The PDK used here is IHP SG13G2 with a modified .lib file: the timing, capacitance and power values were changed, while the .lef, .gds and wire RC files are unchanged. All results below are for the modified .lib, and differ from what the original PDK gives.

File: src/rtl/dec_key_expansion.sv
// Iterative AES-128 key schedule for the decryption pipeline.
// One round key per clock into a flat, registered key bank.
module dec_key_expansion #(
  parameter int BLOCK_LENGTH = 128,
  parameter int NR           = 10
) (
  input  logic                             clk,
  input  logic                             rst,
  input  logic                             load,
  input  logic [BLOCK_LENGTH-1:0]          KEY,
  output logic                             busy,
  output logic                             keys_valid,
  output logic [(NR+1)*BLOCK_LENGTH-1:0]   RK_ALL
);

  typedef enum logic [1:0] {
    IDLE  = 2'd0,
    BUSY  = 2'd1,
    READY = 2'd2
  } state_e;

  localparam logic [2047:0] SBOX = {
    128'h637c777bf26b6fc53001672bfed7ab76,
    128'hca82c97dfa5947f0add4a2af9ca472c0,
    128'hb7fd9326363ff7cc34a5e5f171d83115,
    128'h04c723c31896059a071280e2eb27b275,
    128'h09832c1a1b6e5aa0523bd6b329e32f84,
    128'h53d100ed20fcb15b6acbbe394a4c58cf,
    128'hd0efaafb434d338545f9027f503c9fa8,
    128'h51a3408f929d38f5bcb6da2110fff3d2,
    128'hcd0c13ec5f974417c4a77e3d645d1973,
    128'h60814fdc222a908846eeb814de5e0bdb,
    128'he0323a0a4906245cc2d3ac629195e479,
    128'he7c8376d8dd54ea96c56f4ea657aae08,
    128'hba78252e1ca6b4c6e8dd741f4bbd8b8a,
    128'h703eb5664803f60e613557b986c11d9e,
    128'he1f8981169d98e949b1e87e9ce5528df,
    128'h8ca1890dbfe6426841992d0fb054bb16
  };

  function automatic logic [7:0] sb(input logic [7:0] b);
    sb = SBOX[{~b, 3'b000} +: 8];
  endfunction

  function automatic logic [7:0] rcon(input logic [3:0] n);
    case (n)
      4'd1:    rcon = 8'h01;
      4'd2:    rcon = 8'h02;
      4'd3:    rcon = 8'h04;
      4'd4:    rcon = 8'h08;
      4'd5:    rcon = 8'h10;
      4'd6:    rcon = 8'h20;
      4'd7:    rcon = 8'h40;
      4'd8:    rcon = 8'h80;
      4'd9:    rcon = 8'h1b;
      4'd10:   rcon = 8'h36;
      default: rcon = 8'h00;
    endcase
  endfunction

  state_e                         state_q;
  logic [3:0]                     cnt_q;
  logic                           busy_q;
  logic                           kv_q;
  logic [NR:0][BLOCK_LENGTH-1:0]  rk_q;

  logic [3:0]   prev_idx;
  logic [127:0] prev;
  logic [31:0]  w0, w1, w2, w3, t;
  logic [31:0]  n0, n1, n2, n3;
  logic [127:0] rk_d;

  // Next round key from the previous one (RotWord+SubWord+Rcon, XOR chain)
  always_comb begin
    prev_idx = cnt_q - 4'd1;
    prev     = rk_q[prev_idx];
    w0 = prev[127:96];
    w1 = prev[95:64];
    w2 = prev[63:32];
    w3 = prev[31:0];
    t  = {sb(w3[23:16]), sb(w3[15:8]),
          sb(w3[7:0]),   sb(w3[31:24])}
         ^ {rcon(cnt_q), 24'h0};
    n0 = w0 ^ t;
    n1 = w1 ^ n0;
    n2 = w2 ^ n1;
    n3 = w3 ^ n2;
    rk_d = {n0, n1, n2, n3};
  end

  // Control FSM and key bank; all outputs registered
  always_ff @(posedge clk or negedge rst) begin
    if (!rst) begin
      state_q <= IDLE;
      cnt_q   <= 4'd0;
      busy_q  <= 1'b0;
      kv_q    <= 1'b0;
      rk_q    <= '0;
    end else begin
      case (state_q)
        IDLE, READY: begin
          if (load) begin
            rk_q[0] <= KEY;
            cnt_q   <= 4'd1;
            state_q <= BUSY;
            busy_q  <= 1'b1;
            kv_q    <= 1'b0;
          end
        end
        BUSY: begin
          rk_q[cnt_q] <= rk_d;
          cnt_q       <= cnt_q + 4'd1;
          if (cnt_q == 4'(NR)) begin
            state_q <= READY;
            busy_q  <= 1'b0;
            kv_q    <= 1'b1;
          end
        end
        default: begin
          state_q <= IDLE;
          cnt_q   <= 4'd0;
          busy_q  <= 1'b0;
          kv_q    <= 1'b0;
        end
      endcase
    end
  end

  assign busy       = busy_q;
  assign keys_valid = kv_q;
  assign RK_ALL     = rk_q;

endmodule

File: config.mk
export PLATFORM = ihp-sg13g2
export DESIGN_NAME = dec_key_expansion
export DESIGN_NICKNAME = d
export VERILOG_FILES = /design/src/rtl/dec_key_expansion.sv
export SDC_FILE = /design/constraint.sdc
export NUM_CORES = 2
export LEC_CHECK = 0
export ABC_AREA = 1
export BUFFER_PORTS_ARGS = -buffer_cell sg13g2_buf_4
export CAP_MARGIN = 20
export CORE_MARGIN = 25
export CORE_UTILIZATION = 52
export CTS_CLUSTER_DIAMETER = 120
export CTS_CLUSTER_SIZE = 4
export DETAILED_ROUTE_END_ITERATION = 7
export HOLD_SLACK_MARGIN = 0.03
export LIB_FILES = /design/modified/sg13g2_stdcell_typ_1p20V_25C.lib
export PLACE_DENSITY = 0.79
export SLEW_MARGIN = 20
export SYNTH_ARGS = -nofsm -noshare
export SYNTH_HDL_FRONTEND = slang
export SYNTH_SLANG_ARGS = --single-unit
File: constraint.sdc
create_clock -name clk -period 4.4 [get_ports clk]
set_clock_uncertainty 0.05 [all_clocks]
set_input_delay 0.66 -clock clk [delete_from_list [all_inputs] [get_ports clk]]
set_output_delay 0.66 -clock clk [all_outputs]
set_load 0.02 [all_outputs]
File: ihp-sg13g2_excerpts/config.mk
# Some lines of ihp-sg13g2/config.mk
# A value set with ?= is a default, which the design's own settings replace.
export DONT_USE_CELLS += \
sg13g2_lgcp_1 \
sg13g2_sighold \
sg13g2_slgcp_1 \
sg13g2_dfrbp_2
export MIN_ROUTING_LAYER    ?= Metal2
export MAX_ROUTING_LAYER    ?= Metal5
File: ihp-sg13g2_excerpts/tech.lef
# Some lines of ihp-sg13g2/lef/sg13g2_tech.lef
LAYER Metal1
  TYPE ROUTING ;
  DIRECTION HORIZONTAL ;
  PITCH 0.42 ;
  WIDTH 0.16 ;
END Metal1
LAYER Metal2
  TYPE ROUTING ;
  DIRECTION VERTICAL ;
  PITCH 0.48 ;
  WIDTH 0.20 ;
END Metal2
LAYER Metal3
  TYPE ROUTING ;
  DIRECTION HORIZONTAL ;
  PITCH 0.42 ;
  WIDTH 0.20 ;
END Metal3
LAYER Metal4
  TYPE ROUTING ;
  DIRECTION VERTICAL ;
  PITCH 0.48 ;
  WIDTH 0.20 ;
END Metal4
LAYER Metal5
  TYPE ROUTING ;
  DIRECTION HORIZONTAL ;
  PITCH 0.42 ;
  WIDTH 0.20 ;
END Metal5
# Some lines of ihp-sg13g2/lef/sg13g2_stdcell.lef
SITE CoreSite
  CLASS CORE ;
  SIZE 0.48 BY 3.78 ;
END CoreSite
File: ihp-sg13g2_excerpts/setRC.tcl
# Some lines of ihp-sg13g2/setRC.tcl
# kohm/um and pF/um, for estimates until the routed wires are extracted.
set_layer_rc -layer Metal2 -resistance 2.53519E-03 -capacitance 1.69121E-04
set_layer_rc -layer Metal3 -resistance 1.54329E-03 -capacitance 1.82832E-04
set_layer_rc -layer Metal4 -resistance 6.31424E-04 -capacitance 1.66454E-04
set_layer_rc -layer Metal5 -resistance 6.84051E-04 -capacitance 8.57431E-05
set_wire_rc -signal -resistance 2.07259E-03 -capacitance 1.73072E-04
set_wire_rc -clock -resistance 2.48603E-03 -capacitance 1.44812E-04
File: ihp-sg13g2_excerpts/modified/cells.lib
/* modified .lib (not the original values) */
/* Excerpt of the modified library that the flow read. Cells: for some kinds of gate, the type with
   the most instances after synthesis. It also covers part of the worst setup path after synthesis.
   Delay tables are given for some arcs of that path, cut to the rows and columns near its slews and
   loads. Of an arc's conditions, only those that set its delay on the path are kept. The other
   tables are samples, cut to their first index points. Other cells, attributes and tables are
   omitted. */
/* /design/modified/sg13g2_stdcell_typ_1p20V_25C.lib (modified) */
library (sg13g2_stdcell_typ_1p20V_25C) {
  delay_model : table_lookup;
  capacitive_load_unit (1,pf);
  leakage_power_unit : "1pW";
  time_unit : "1ns";
  voltage_unit : "1V";
  input_threshold_pct_fall : 50;
  input_threshold_pct_rise : 50;
  nom_voltage : 1.2;
  output_threshold_pct_fall : 50;
  output_threshold_pct_rise : 50;
  slew_lower_threshold_pct_fall : 20;
  slew_lower_threshold_pct_rise : 20;
  slew_upper_threshold_pct_fall : 80;
  slew_upper_threshold_pct_rise : 80;
  power_lut_template (POWER_7x7ds1) {
    variable_1 : input_transition_time;
    variable_2 : total_output_net_capacitance;
  }
  lu_table_template (TIMING_DELAY_7x7ds1) {
    variable_1 : input_net_transition;
    variable_2 : total_output_net_capacitance;
  }
  power_lut_template (passive_POWER_7x1ds1) {
    variable_1 : input_transition_time;
  }
  cell (sg13g2_a21oi_1) {
    area : 9.072;
    cell_leakage_power : 84.713;
    pin (Y) {
      direction : "output";
      function : "!((A1*A2)+B1)";
      timing () {
        related_pin : "A1";
        timing_sense : negative_unate;
        timing_type : combinational;
        cell_rise (TIMING_DELAY_7x7ds1) {
          index_1 ("0.0186, 0.0966");
          index_2 ("0.001, 0.0234");
          values ( \
            "0.0661434, 0.251971", \
            "0.102433, 0.297738" \
          );
        }
      }
    }
    pin (A1) {
      direction : "input";
      capacitance : 0.00244128;
    }
    pin (A2) {
      direction : "input";
      capacitance : 0.00247009;
    }
    pin (B1) {
      direction : "input";
      capacitance : 0.00233141;
    }
  }
  cell (sg13g2_and2_1) {
    area : 9.072;
    cell_leakage_power : 119.721;
    pin (X) {
      direction : "output";
      function : "(A*B)";
      timing () {
        related_pin : "A";
        timing_sense : positive_unate;
        timing_type : combinational;
        cell_rise (TIMING_DELAY_7x7ds1) {
          index_1 ("0.0186, 0.0966");
          index_2 ("0.001, 0.0234");
          values ( \
            "0.0888387, 0.18101", \
            "0.131973, 0.225448" \
          );
        }
      }
    }
    pin (A) {
      direction : "input";
      capacitance : 0.00266969;
    }
    pin (B) {
      direction : "input";
      capacitance : 0.00266293;
    }
  }
  cell (sg13g2_buf_2) {
    area : 9.072;
    cell_leakage_power : 105.296;
    pin (X) {
      direction : "output";
      function : "A";
    }
    pin (A) {
      direction : "input";
      capacitance : 0.00238353;
    }
  }
  cell (sg13g2_buf_8) {
    area : 23.5872;
    pin (X) {
      direction : "output";
      function : "A";
      timing () {
        related_pin : "A";
        timing_sense : positive_unate;
        timing_type : combinational;
        cell_rise (TIMING_DELAY_7x7ds1) {
          index_1 ("0.0966, 0.174");
          index_2 ("0.001, 0.1872");
          values ( \
            "0.175179, 0.31359", \
            "0.221176, 0.363259" \
          );
        }
      }
    }
    pin (A) {
      direction : "input";
      capacitance : 0.00779486;
    }
  }
  cell (sg13g2_dfrbpq_1) {
    area : 48.9888;
    cell_leakage_power : 408.413;
    pin (Q) {
      direction : "output";
      function : "IQ";
      timing () {
        related_pin : "CLK";
        timing_sense : non_unate;
        timing_type : rising_edge;
        cell_fall (TIMING_DELAY_7x7ds1) {
          index_1 ("0.0186, 0.0966");
          index_2 ("0.001, 0.0234");
          values ( \
            "0.29777, 0.403598", \
            "0.370355, 0.476426" \
          );
        }
      }
    }
    pin (CLK) {
      direction : "input";
      capacitance : 0.00221574;
      internal_power () {
        rise_power (passive_POWER_7x1ds1) {
          index_1 ("0.0186, 0.0966");
          values ( \
            "0.00673855, 0.0065029" \
          );
        }
      }
    }
    pin (D) {
      direction : "input";
      capacitance : 0.0011357;
    }
    pin (RESET_B) {
      direction : "input";
      capacitance : 0.00406933;
    }
    ff (IQ,IQN) {
      clear : "RESET_B'";
      clocked_on : "CLK";
      next_state : "D";
    }
  }
  cell (sg13g2_inv_1) {
    area : 5.4432;
    cell_leakage_power : 61.7431;
    pin (Y) {
      direction : "output";
      function : "!(A)";
    }
    pin (A) {
      direction : "input";
      capacitance : 0.0028101;
    }
  }
  cell (sg13g2_inv_4) {
    area : 10.8864;
    pin (Y) {
      direction : "output";
      function : "!(A)";
      timing () {
        related_pin : "A";
        timing_sense : negative_unate;
        timing_type : combinational;
        cell_rise (TIMING_DELAY_7x7ds1) {
          index_1 ("0.0186, 0.0966");
          index_2 ("0.001, 0.0936, 0.156");
          values ( \
            "0.0222243, 0.112265, 0.169995", \
            "0.0413178, 0.168676, 0.22864" \
          );
        }
      }
    }
    pin (A) {
      direction : "input";
      capacitance : 0.0109967;
    }
  }
  cell (sg13g2_mux2_1) {
    area : 18.144;
    cell_leakage_power : 201.998;
    pin (X) {
      direction : "output";
      function : "(!S*A0)+(S*A1)";
      timing () {
        related_pin : "A0";
        timing_sense : positive_unate;
        timing_type : combinational;
        cell_rise (TIMING_DELAY_7x7ds1) {
          index_1 ("0.0186, 0.0966");
          index_2 ("0.001, 0.0234, 0.039");
          values ( \
            "0.101091, 0.191455, 0.248255", \
            "0.146533, 0.237323, 0.294246" \
          );
        }
      }
      internal_power () {
        related_pin : "S";
        rise_power (POWER_7x7ds1) {
          index_1 ("0.0186, 0.0966, 0.174");
          index_2 ("0.001, 0.0234, 0.039");
          values ( \
            "0.00535529, 0.00557985, 0.00559607", \
            "0.0053014, 0.00551457, 0.00554903", \
            "0.005283, 0.00545439, 0.00549073" \
          );
        }
      }
    }
    pin (A0) {
      direction : "input";
      capacitance : 0.00250249;
    }
    pin (A1) {
      direction : "input";
      capacitance : 0.00259615;
    }
    pin (S) {
      direction : "input";
      capacitance : 0.00454528;
    }
  }
  cell (sg13g2_nand2_1) {
    area : 7.2576;
    cell_leakage_power : 51.1847;
    pin (Y) {
      direction : "output";
      function : "!(A*B)";
      internal_power () {
        related_pin : "B";
        rise_power (POWER_7x7ds1) {
          index_1 ("0.0186, 0.0966");
          index_2 ("0.001, 0.0234");
          values ( \
            "0.0015537, 0.00167122", \
            "0.00143219, 0.00156279" \
          );
        }
      }
    }
    pin (A) {
      direction : "input";
      capacitance : 0.00213559;
    }
    pin (B) {
      direction : "input";
      capacitance : 0.00220381;
    }
  }
  cell (sg13g2_nand2_2) {
    area : 10.8864;
    pin (Y) {
      direction : "output";
      function : "!(A*B)";
      timing () {
        related_pin : "B";
        timing_sense : negative_unate;
        timing_type : combinational;
        cell_fall (TIMING_DELAY_7x7ds1) {
          index_1 ("0.0186, 0.0966");
          index_2 ("0.001, 0.0468");
          values ( \
            "0.0472911, 0.187791", \
            "0.0808713, 0.239916" \
          );
        }
      }
    }
    pin (A) {
      direction : "input";
      capacitance : 0.0041378;
    }
    pin (B) {
      direction : "input";
      capacitance : 0.00422772;
    }
  }
  cell (sg13g2_nor2_1) {
    area : 7.2576;
    cell_leakage_power : 51.4126;
    pin (Y) {
      direction : "output";
      function : "!(A+B)";
    }
    pin (A) {
      direction : "input";
      capacitance : 0.00304068;
    }
    pin (B) {
      direction : "input";
      capacitance : 0.00291906;
    }
  }
  cell (sg13g2_nor2_2) {
    area : 10.8864;
    pin (Y) {
      direction : "output";
      function : "!(A+B)";
      timing () {
        related_pin : "B";
        timing_sense : negative_unate;
        timing_type : combinational;
        cell_rise (TIMING_DELAY_7x7ds1) {
          index_1 ("0.0186, 0.0966");
          index_2 ("0.001, 0.0234");
          values ( \
            "0.06119, 0.195655", \
            "0.101622, 0.262487" \
          );
        }
      }
    }
    pin (A) {
      direction : "input";
      capacitance : 0.00580332;
    }
    pin (B) {
      direction : "input";
      capacitance : 0.00560432;
    }
  }
  cell (sg13g2_o21ai_1) {
    area : 9.072;
    cell_leakage_power : 153.234;
    pin (Y) {
      direction : "output";
      function : "!((A1+A2)*B1)";
      timing () {
        related_pin : "A2";
        timing_sense : negative_unate;
        timing_type : combinational;
        cell_fall (TIMING_DELAY_7x7ds1) {
          index_1 ("0.0186, 0.0966, 0.174, 0.3294");
          index_2 ("0.001, 0.0234");
          values ( \
            "0.0432546, 0.14704", \
            "0.0688222, 0.185615", \
            "0.0827984, 0.217417", \
            "0.099332, 0.26863" \
          );
        }
      }
    }
    pin (A1) {
      direction : "input";
      capacitance : 0.00360756;
    }
    pin (A2) {
      direction : "input";
      capacitance : 0.00357444;
    }
    pin (B1) {
      direction : "input";
      capacitance : 0.0034343;
    }
  }
  cell (sg13g2_xnor2_1) {
    area : 14.5152;
    cell_leakage_power : 159.709;
    pin (Y) {
      direction : "output";
      function : "!(A^B)";
      timing () {
        related_pin : "B";
        timing_sense : positive_unate;
        timing_type : combinational;
        when : "A";
        cell_rise (TIMING_DELAY_7x7ds1) {
          index_1 ("0.0186, 0.0966, 0.174");
          index_2 ("0.001, 0.0234");
          values ( \
            "0.0762405, 0.151084", \
            "0.112371, 0.188901", \
            "0.13628, 0.213812" \
          );
        }
      }
      timing () {
        related_pin : "B";
        timing_sense : non_unate;
        timing_type : combinational;
        cell_rise (TIMING_DELAY_7x7ds1) {
          index_1 ("0.0186, 0.0966, 0.174");
          index_2 ("0.001, 0.0234");
          values ( \
            "0.0527968, 0.201835", \
            "0.0844918, 0.24217", \
            "0.10437, 0.280557" \
          );
        }
      }
    }
    pin (A) {
      direction : "input";
      capacitance : 0.00404769;
    }
    pin (B) {
      direction : "input";
      capacitance : 0.00366358;
    }
  }
}
# results with the modified .lib
; ---- Word-level counts from Yosys, hierarchy flattened
; Memories as Yosys holds them, arrays and structs flattened.
; Cells that the tools add are included.
; W data, S select, Z words.
[classes]
n_addsub = 2
multipliers = 0
n_div = 0
magnitude_cmp = 3
eq_ne = 5
shifts = 4
mux = 18
bitwise_logic = 9
reduce_logical = 6
[ops]
columns = operator, n
row1 = $shiftx A2048 B12 Y8 const A, 4
row2 = $bwmux W1408, 1
row3 = $bmux W128 S4, 1
row4 = $demux W128 S4, 1
row5 = $mux W128, 3
row6 = $pmux W128 S2, 1
row7 = $xor A32 B32 Y32, 5
row8 = $not A8 Y8, 4
row9 = $lt A4 B5 Y1 const B, 2
row10 = $pmux W4 S2, 1
row11 = $add A4 B1 Y4 const B, 1
row12 = $eq A4 B4 Y1 const B, 1
row13 = $ge A4 B1 Y1 const B, 1
row14 = $mux W1, 4
row15 = $mux W2, 2
row16 = $mux W4, 1
row17 = $ne A2 B2 Y1 const B, 2
row18 = $pmux W1 S2, 2
row19 = $pmux W2 S2, 1
row20 = $reduce_and A2 Y1, 2
row21 = $sub A4 B1 Y4 const B, 1
row22 = $eq A2 B1 Y1 const B, 1
row23 = $eq A2 B2 Y1 const B, 1
row24 = $logic_not A2 Y1, 1
row25 = other kinds (3), 3
[word_totals]
reg_bits = 1416
latch_bits = 0
mem_bits_rw = 0
mem_bits_ro = 128
out_inout_bits = 1410
word_cells = 63
memories = 1
[mem_list]
columns = memory, depth, word_bits, rd, rd_ports_with_merged_regs, write_ports, line
row1 = (no name shown), 16, 8, 1, 0, 0, 46  ; case (n)

; ---- Depth between registers and ports, before layout
[depth]
word_depth = 12
mapped_depth = 35
depth_no_buf = 28

; ---- Least setup slack after synthesis
; Ideal clock, no wire load.
[synth_path]
kind = register -> register
from = register cnt_q[1]
to = register rk_q, in the netlist RK_ALL[1042]
arrival_ns = 4.139
required_time_ns = 4.090
setup_slack_ns = -0.049
stages_incl_launch_ff = 33
n_path_buf = 11
cell_sequence = dfrbpq_1 > buf_8 > inv_4 > buf_16 > nand2_2 > buf_8 > xnor2_1 > buf_8 > nor2_2 > buf_8 > buf_16 > nand2_1 > o21ai_1 > buf_8 > buf_16 > xor2_1 > buf_2 > nand2_2 > buf_8 > o21ai_1 > nand2_1 > nand2_1 > nand2_1 > nand2_1 > nand3_1 > nand2_1 > nand2_1 > xnor2_1 > xnor2_1 > xnor2_1 > xnor2_1 > buf_4 > o21ai_1
[synth_via]
elab_chain_len = 11
elab_cells_between_ends = 16
cone_classes = 1 x add/sub / 2 x order compare / 1 x shift / 5 x mux / 6 x bitwise / 1 x reduce/logical
[synth_rtl]
columns = element, line
row1 = from (decl), 62  ; logic [3:0] cnt_q;
row2 = from (signal assigned), 112  ; cnt_q <= cnt_q + 4'd1;
row3 = $sub A4 B1 Y4, 75  ; prev_idx = cnt_q - 4'd1;
row4 = $bmux W128 S4, 76  ; prev = rk_q[prev_idx];
row5 = $mux W128 (not written as such), 76
row6 = $not A8 Y8, 42  ; sb = SBOX[{~b, 3'b000} +: 8];
row7 = $shiftx A2048 B12 Y8, 42
row8 = $xor A32 B32 Y32, 83  ; ^ {rcon(cnt_q), 24'h0};
row9 = $xor A32 B32 Y32, 84  ; n0 = w0 ^ t;
row10 = $xor A32 B32 Y32, 85  ; n1 = w1 ^ n0;
row11 = $xor A32 B32 Y32, 86  ; n2 = w2 ^ n1;
row12 = $xor A32 B32 Y32, 87  ; n3 = w3 ^ n2;
row13 = $bwmux W1408 (*), 111  ; rk_q[cnt_q] <= rk_d;
row14 = "to (signal, indexed assignment)", 111
row15 = to (decl), 65  ; logic [NR:0][BLOCK_LENGTH-1:0] rk_q;
; Every way passes the cells marked *; elsewhere a longest branch is shown, timed or not. The select of a mux whose other input is x is not followed.
; A chain may end at the register's enable or synchronous reset.

; ---- Worst setup path in the final report
[layout_path]
from = register cnt_q[0]
to = register rk_q, in the netlist RK_ALL[223]
[layout_via]
elab_chain_len = 9
elab_cells_between_ends = 15
cone_classes = 1 x add/sub / 2 x order compare / 1 x shift / 5 x mux / 4 x bitwise / 1 x reduce/logical / 1 x memory
[layout_rtl]
columns = element, line
row1 = $sub A4 B1 Y4, 75
row2 = $bmux W128 S4, 76
row3 = $mux W128 (not written as such), 76
row4 = $not A8 Y8, 42
row5 = $shiftx A2048 B12 Y8, 42
row6 = $xor A32 B32 Y32, 83
row7 = $xor A32 B32 Y32, 84
row8 = $xor A32 B32 Y32, 85
row9 = $bwmux W1408 (*), 111
; Marks and branches as above.

; ---- Cells and area after synthesis, for the excerpt's cell types
[synth_cell_usage]
columns = cell_type, n, area_um2
row1 = nand2_1, 3018, 21903.4
row2 = dfrbpq_1, 1414, 69270.2
row3 = o21ai_1, 962, 8727.3
row4 = mux2_1, 816, 14805.5
row5 = inv_1, 768, 4180.4
row6 = a21oi_1, 365, 3311.3
row7 = buf_2, 325, 2948.4
row8 = buf_8, 153, 3608.8
row9 = xnor2_1, 140, 2032.1
row10 = nor2_1, 52, 377.4
row11 = nand2_2, 49, 533.4
row12 = inv_4, 18, 196.0
row13 = nor2_2, 8, 87.1
row14 = and2_1, 2, 18.1
row15 = other types (14), 1627, 15979.3
row16 = all cells, 9717, 147978.7

; ---- Worst setup path after synthesis, arc by arc
; Ideal clock, no wire load.
[synth_launch]
kind = register -> register
launch_clock_arrival_ns = 0.0000
[synth_path_arcs]
columns = cell_type, arc, edges, input_slew_ns, load_pF, arc_delay_ns
row1 = dfrbpq_1, CLK to Q, rise to fall, 0.0000, 0.0077, 0.3119
row2 = buf_8, A to X, fall to fall, 0.0648, 0.0271, 0.1764
row3 = inv_4, A to Y, fall to rise, 0.0508, 0.0158, 0.0470
row4 = buf_16, A to X, rise to rise, 0.0390, 0.0257, 0.1322
row5 = nand2_2, B to Y, rise to fall, 0.0399, 0.0077, 0.0777
row6 = buf_8, A to X, fall to fall, 0.0530, 0.0240, 0.1638
row7 = xnor2_1, B to Y, fall to fall, 0.0481, 0.0077, 0.1248
row8 = buf_8, A to X, fall to fall, 0.0778, 0.0280, 0.1886
row9 = nor2_2, B to Y, fall to rise, 0.0522, 0.0079, 0.1237
row10 = buf_8, A to X, rise to rise, 0.1106, 0.0337, 0.2079
row11 = buf_16, A to X, rise to rise, 0.0639, 0.0295, 0.1562
row12 = nand2_1, A to Y, rise to fall, 0.0438, 0.0033, 0.0676
row13 = [... 9 more ...], -, -, -, -, -
row14 = nand2_1, A to Y, fall to rise, 0.0555, 0.0022, 0.0515
row15 = nand2_1, A to Y, rise to fall, 0.0497, 0.0021, 0.0624
row16 = nand2_1, A to Y, fall to rise, 0.0436, 0.0022, 0.0467
row17 = nand3_1, A to Y, rise to fall, 0.0540, 0.0021, 0.0882
row18 = nand2_1, B to Y, fall to rise, 0.0695, 0.0023, 0.0672
row19 = nand2_1, B to Y, rise to fall, 0.0470, 0.0036, 0.0783
row20 = xnor2_1, B to Y, fall to rise, 0.0535, 0.0061, 0.1018
row21 = xnor2_1, B to Y, rise to rise, 0.0974, 0.0061, 0.1301
row22 = xnor2_1, B to Y, rise to rise, 0.1021, 0.0072, 0.1352
row23 = xnor2_1, B to Y, rise to rise, 0.1122, 0.0035, 0.1258
row24 = buf_4, A to X, rise to rise, 0.0831, 0.0377, 0.2538
row25 = o21ai_1, A2 to Y, rise to fall, 0.1046, 0.0011, 0.0710
[synth_path_end]
arrival_ns = 4.1392
required_time_ns = 4.0899
setup_slack_ns = -0.0492

# results with the modified .lib
==> qor.txt <==
via count -> 108,000
Syn-to-layout area delta -> 45.2%
Crit path top cell by count -> buf_1
# clock sinks -> 1,414
final setup vio count -> 1,311
Iteration-0 DRC Markers -> 17,600
H-tree depth -> 6
Final Hold Vio Count -> 0
post-synthesis register bit count -> 1,414
DRT Pass-1 Iters -> 8
Port Buf Inserts -> 1,540
Cell Chain, Critical Path -> buf_8, nand2_1, inv_4, buf_8, buf_2, buf_8, buf_1, buf_1, buf_1, buf_1, nand2_1, nand4_1, nand3_1, o21ai_1, inv_1, xnor2_1, buf_1, buf_2, buf_1, mux2_1
insertion delay to the later sink of the worst-skew pair -> 1020 ps
RSZ-0062 raised after global routing -> yes
CP max stage delay -> 560 ps
post-synthesis average cell area -> 15.2 µm²
worst-margin pin slew -> 872 ps
failing checks -> max-fanout violations, negative setup slack
slowest library cell on the worst path -> buf_1
dpl ws -> -2830 ps
largest net degree at the start of global routing -> 17
CTS tree -> done
final setup margin -> -2610 ps
ranking of synthesized cells by area -> dfrbpq_1 (47%), nand2_1 (15%), mux2_1 (10%), o21ai_1 (5.9%), nand3_1 (4.7%)
CTS root buffer -> buf_16
Final Wtd Congestion -> 0.720
Yosys warning total -> 1
Die Span Y -> 583 µm
area share of the largest cell type after synthesis -> 0.468
Max Slew Vio Count -> 0
share of layout cells above drive strength 1 -> 0.247
Reg clk slew, reported paths -> 50 ps
Slew HR -> 0.652
final-stage net count -> 13,900
tapcells inserted -> 0
Req. time, crit path -> 5050 ps
f_max -> 0.143 GHz
number of global-route vias before repair -> 96,100
post-DP HPWL -> 517,000 µm
WHS -> 305 ps
Cell variety after synth -> 28
Core ar. -> 0.282 mm²
number of top-level pins -> 1,541
status -> finished, violations left
critical path endpoint category -> register
synthesized area -> 0.148 mm²
worst hold stages -> 4
Crit Path Max Fanout -> 8
predominant post-synthesis flop cell -> dfrbpq_1
initial antenna violation count -> 4
leading area contributor after synthesis -> dfrbpq_1
Die Wd -> 583 µm
Worst setup SP type -> register
depth of the worst register-to-register path -> 20
Mapped Nets -> 9,848
Hold Crit Class -> in2reg
Detail Route Antenna Nets -> 0
routed length per instance -> 56.0 µm
Period Utilization, post-route -> 1.59
fill count -> 10,100
cells after synthesis -> 9,717
die area -> 0.340 mm²
# DRC -> 0
WP data arrival -> 7660 ps
total grt overflow -> 0
Initial Utilization -> 0.525
max-fanout violation count -> 1
first-pass GRT wire length -> 977,000 µm
Tmin final -> 7010 ps
critical path type -> reg2reg
vias per std cell -> 7.85
Seq/Total Area, Yosys -> 0.468
total track usage -> 0.263
# Max-Cap Violations -> 0
Num CTS Buffers -> 436
WL final -> 773,000 µm
row count -> 140
CTS max path bufs -> 4
-- per-stage QoR --
step | TNS, ps | std cells | util | cell area, µm²
2_1_floorplan | -211 | 9717 | - | 148000
3_3_place_gp | -2215300 | 12900 | 0.655 | 185000
3_5_place_dp | -2374870 | 12900 | 0.655 | 185000
4_1_cts | -1601040 | 13700 | 0.754 | 213000
5_1_grt | -2389640 | 13800 | 0.762 | 215000
6_report | -2190670 | 13800 | 0.762 | 215000
-- cells by family after synthesis --
kind of cell,count (synthesis),synth area share
AND/OR/NAND/NOR,4207,0.224
multiplexers,816,0.100
buffers and inverters,1765,0.109
flip-flops,1414,0.468
AO/OA/AOI/OAI,1358,0.0841
XOR/XNOR,157,0.0154
-- per-layer routing --
metal / up-vias / wire (µm) / GRT usage
Metal1: 40700 / - / -
Metal2: 50100 / 275000 / 0.550
Metal5: - / 29900 / 0.0229
Metal4: 2350 / 173000 / 0.123
Metal3: 15000 / 295000 / 0.381
-- cell usage in the layout, fill, tap and decap left out, drive strengths merged, types with 140 or more instances in the layout --
master and instances:
buf 4871, nand2 3067, dfrbpq 1414, o21ai 962, inv 832, mux2 816
nand3 774, a21oi 375, nand4 203, xnor2 140
-- sequential cells by signal (all words and copies together) (netlist names) --
signal and count:
RK_ALL 1408, cnt_q 4, state_q 2
-- cell usage after synthesis, drive strengths merged (60+ instances only) --
cell type / instances
nand2: 3067
mux2: 816
nand3: 774
inv: 830
nand2b: 90
a21oi: 375
buf: 935
o21ai: 962
nand4: 203
xnor2: 140
dfrbpq: 1414
nor2: 60
-- worst paths after layout --
path                               from            to  slack [ps]
hold reg to reg            RK_ALL[1017]  RK_ALL[1017]         520
hold / removal                  KEY[83]    RK_ALL[83]         310
max in group asynchronous           rst   RK_ALL[989]        1080
setup / recovery               cnt_q[0]   RK_ALL[223]       -2610
setup reg to reg               cnt_q[0]   RK_ALL[223]       -2610
min in group asynchronous           rst  RK_ALL[1244]         620
-- final cells by class --
cell class	instances	area, µm²	area share
Clock buffer	467	21100	0.0982
Multi-Input combinational cell	6538	63900	0.297
Antenna cell	4	21.8	0.000101
Clock inverter	2	14.5	0.0000675
Timing Repair Buffer	4531	55800	0.260
Inverter	830	4820	0.0224
Sequential cell	1414	69300	0.322
-- critical path, delay by kind of cell, from the launching register on --
| kind | cells | cell delay [ps] |
|---|---|---|
| compound gates | 1 | 180 |
| xor+xnor | 1 | 370 |
| buf+inv | 13 | 4410 |
| flops | 1 | 450 |
| mux | 1 | 310 |
| simple gates | 4 | 900 |
-- timing repair --
action | 4_1_cts | 5_1_grt
pin swaps | 177 | 142
resized for setup | 553 | 316
endpoints found under the setup margin | 1289 | 1361
hold endpoints to repair | 128 | 0
setup buffers | 182 | 87
hold buffers | 127 | 0
Power is left out: the tool's default activity adds up to more than one toggle a clock period on the data nets, which glitch-free logic cannot reach.
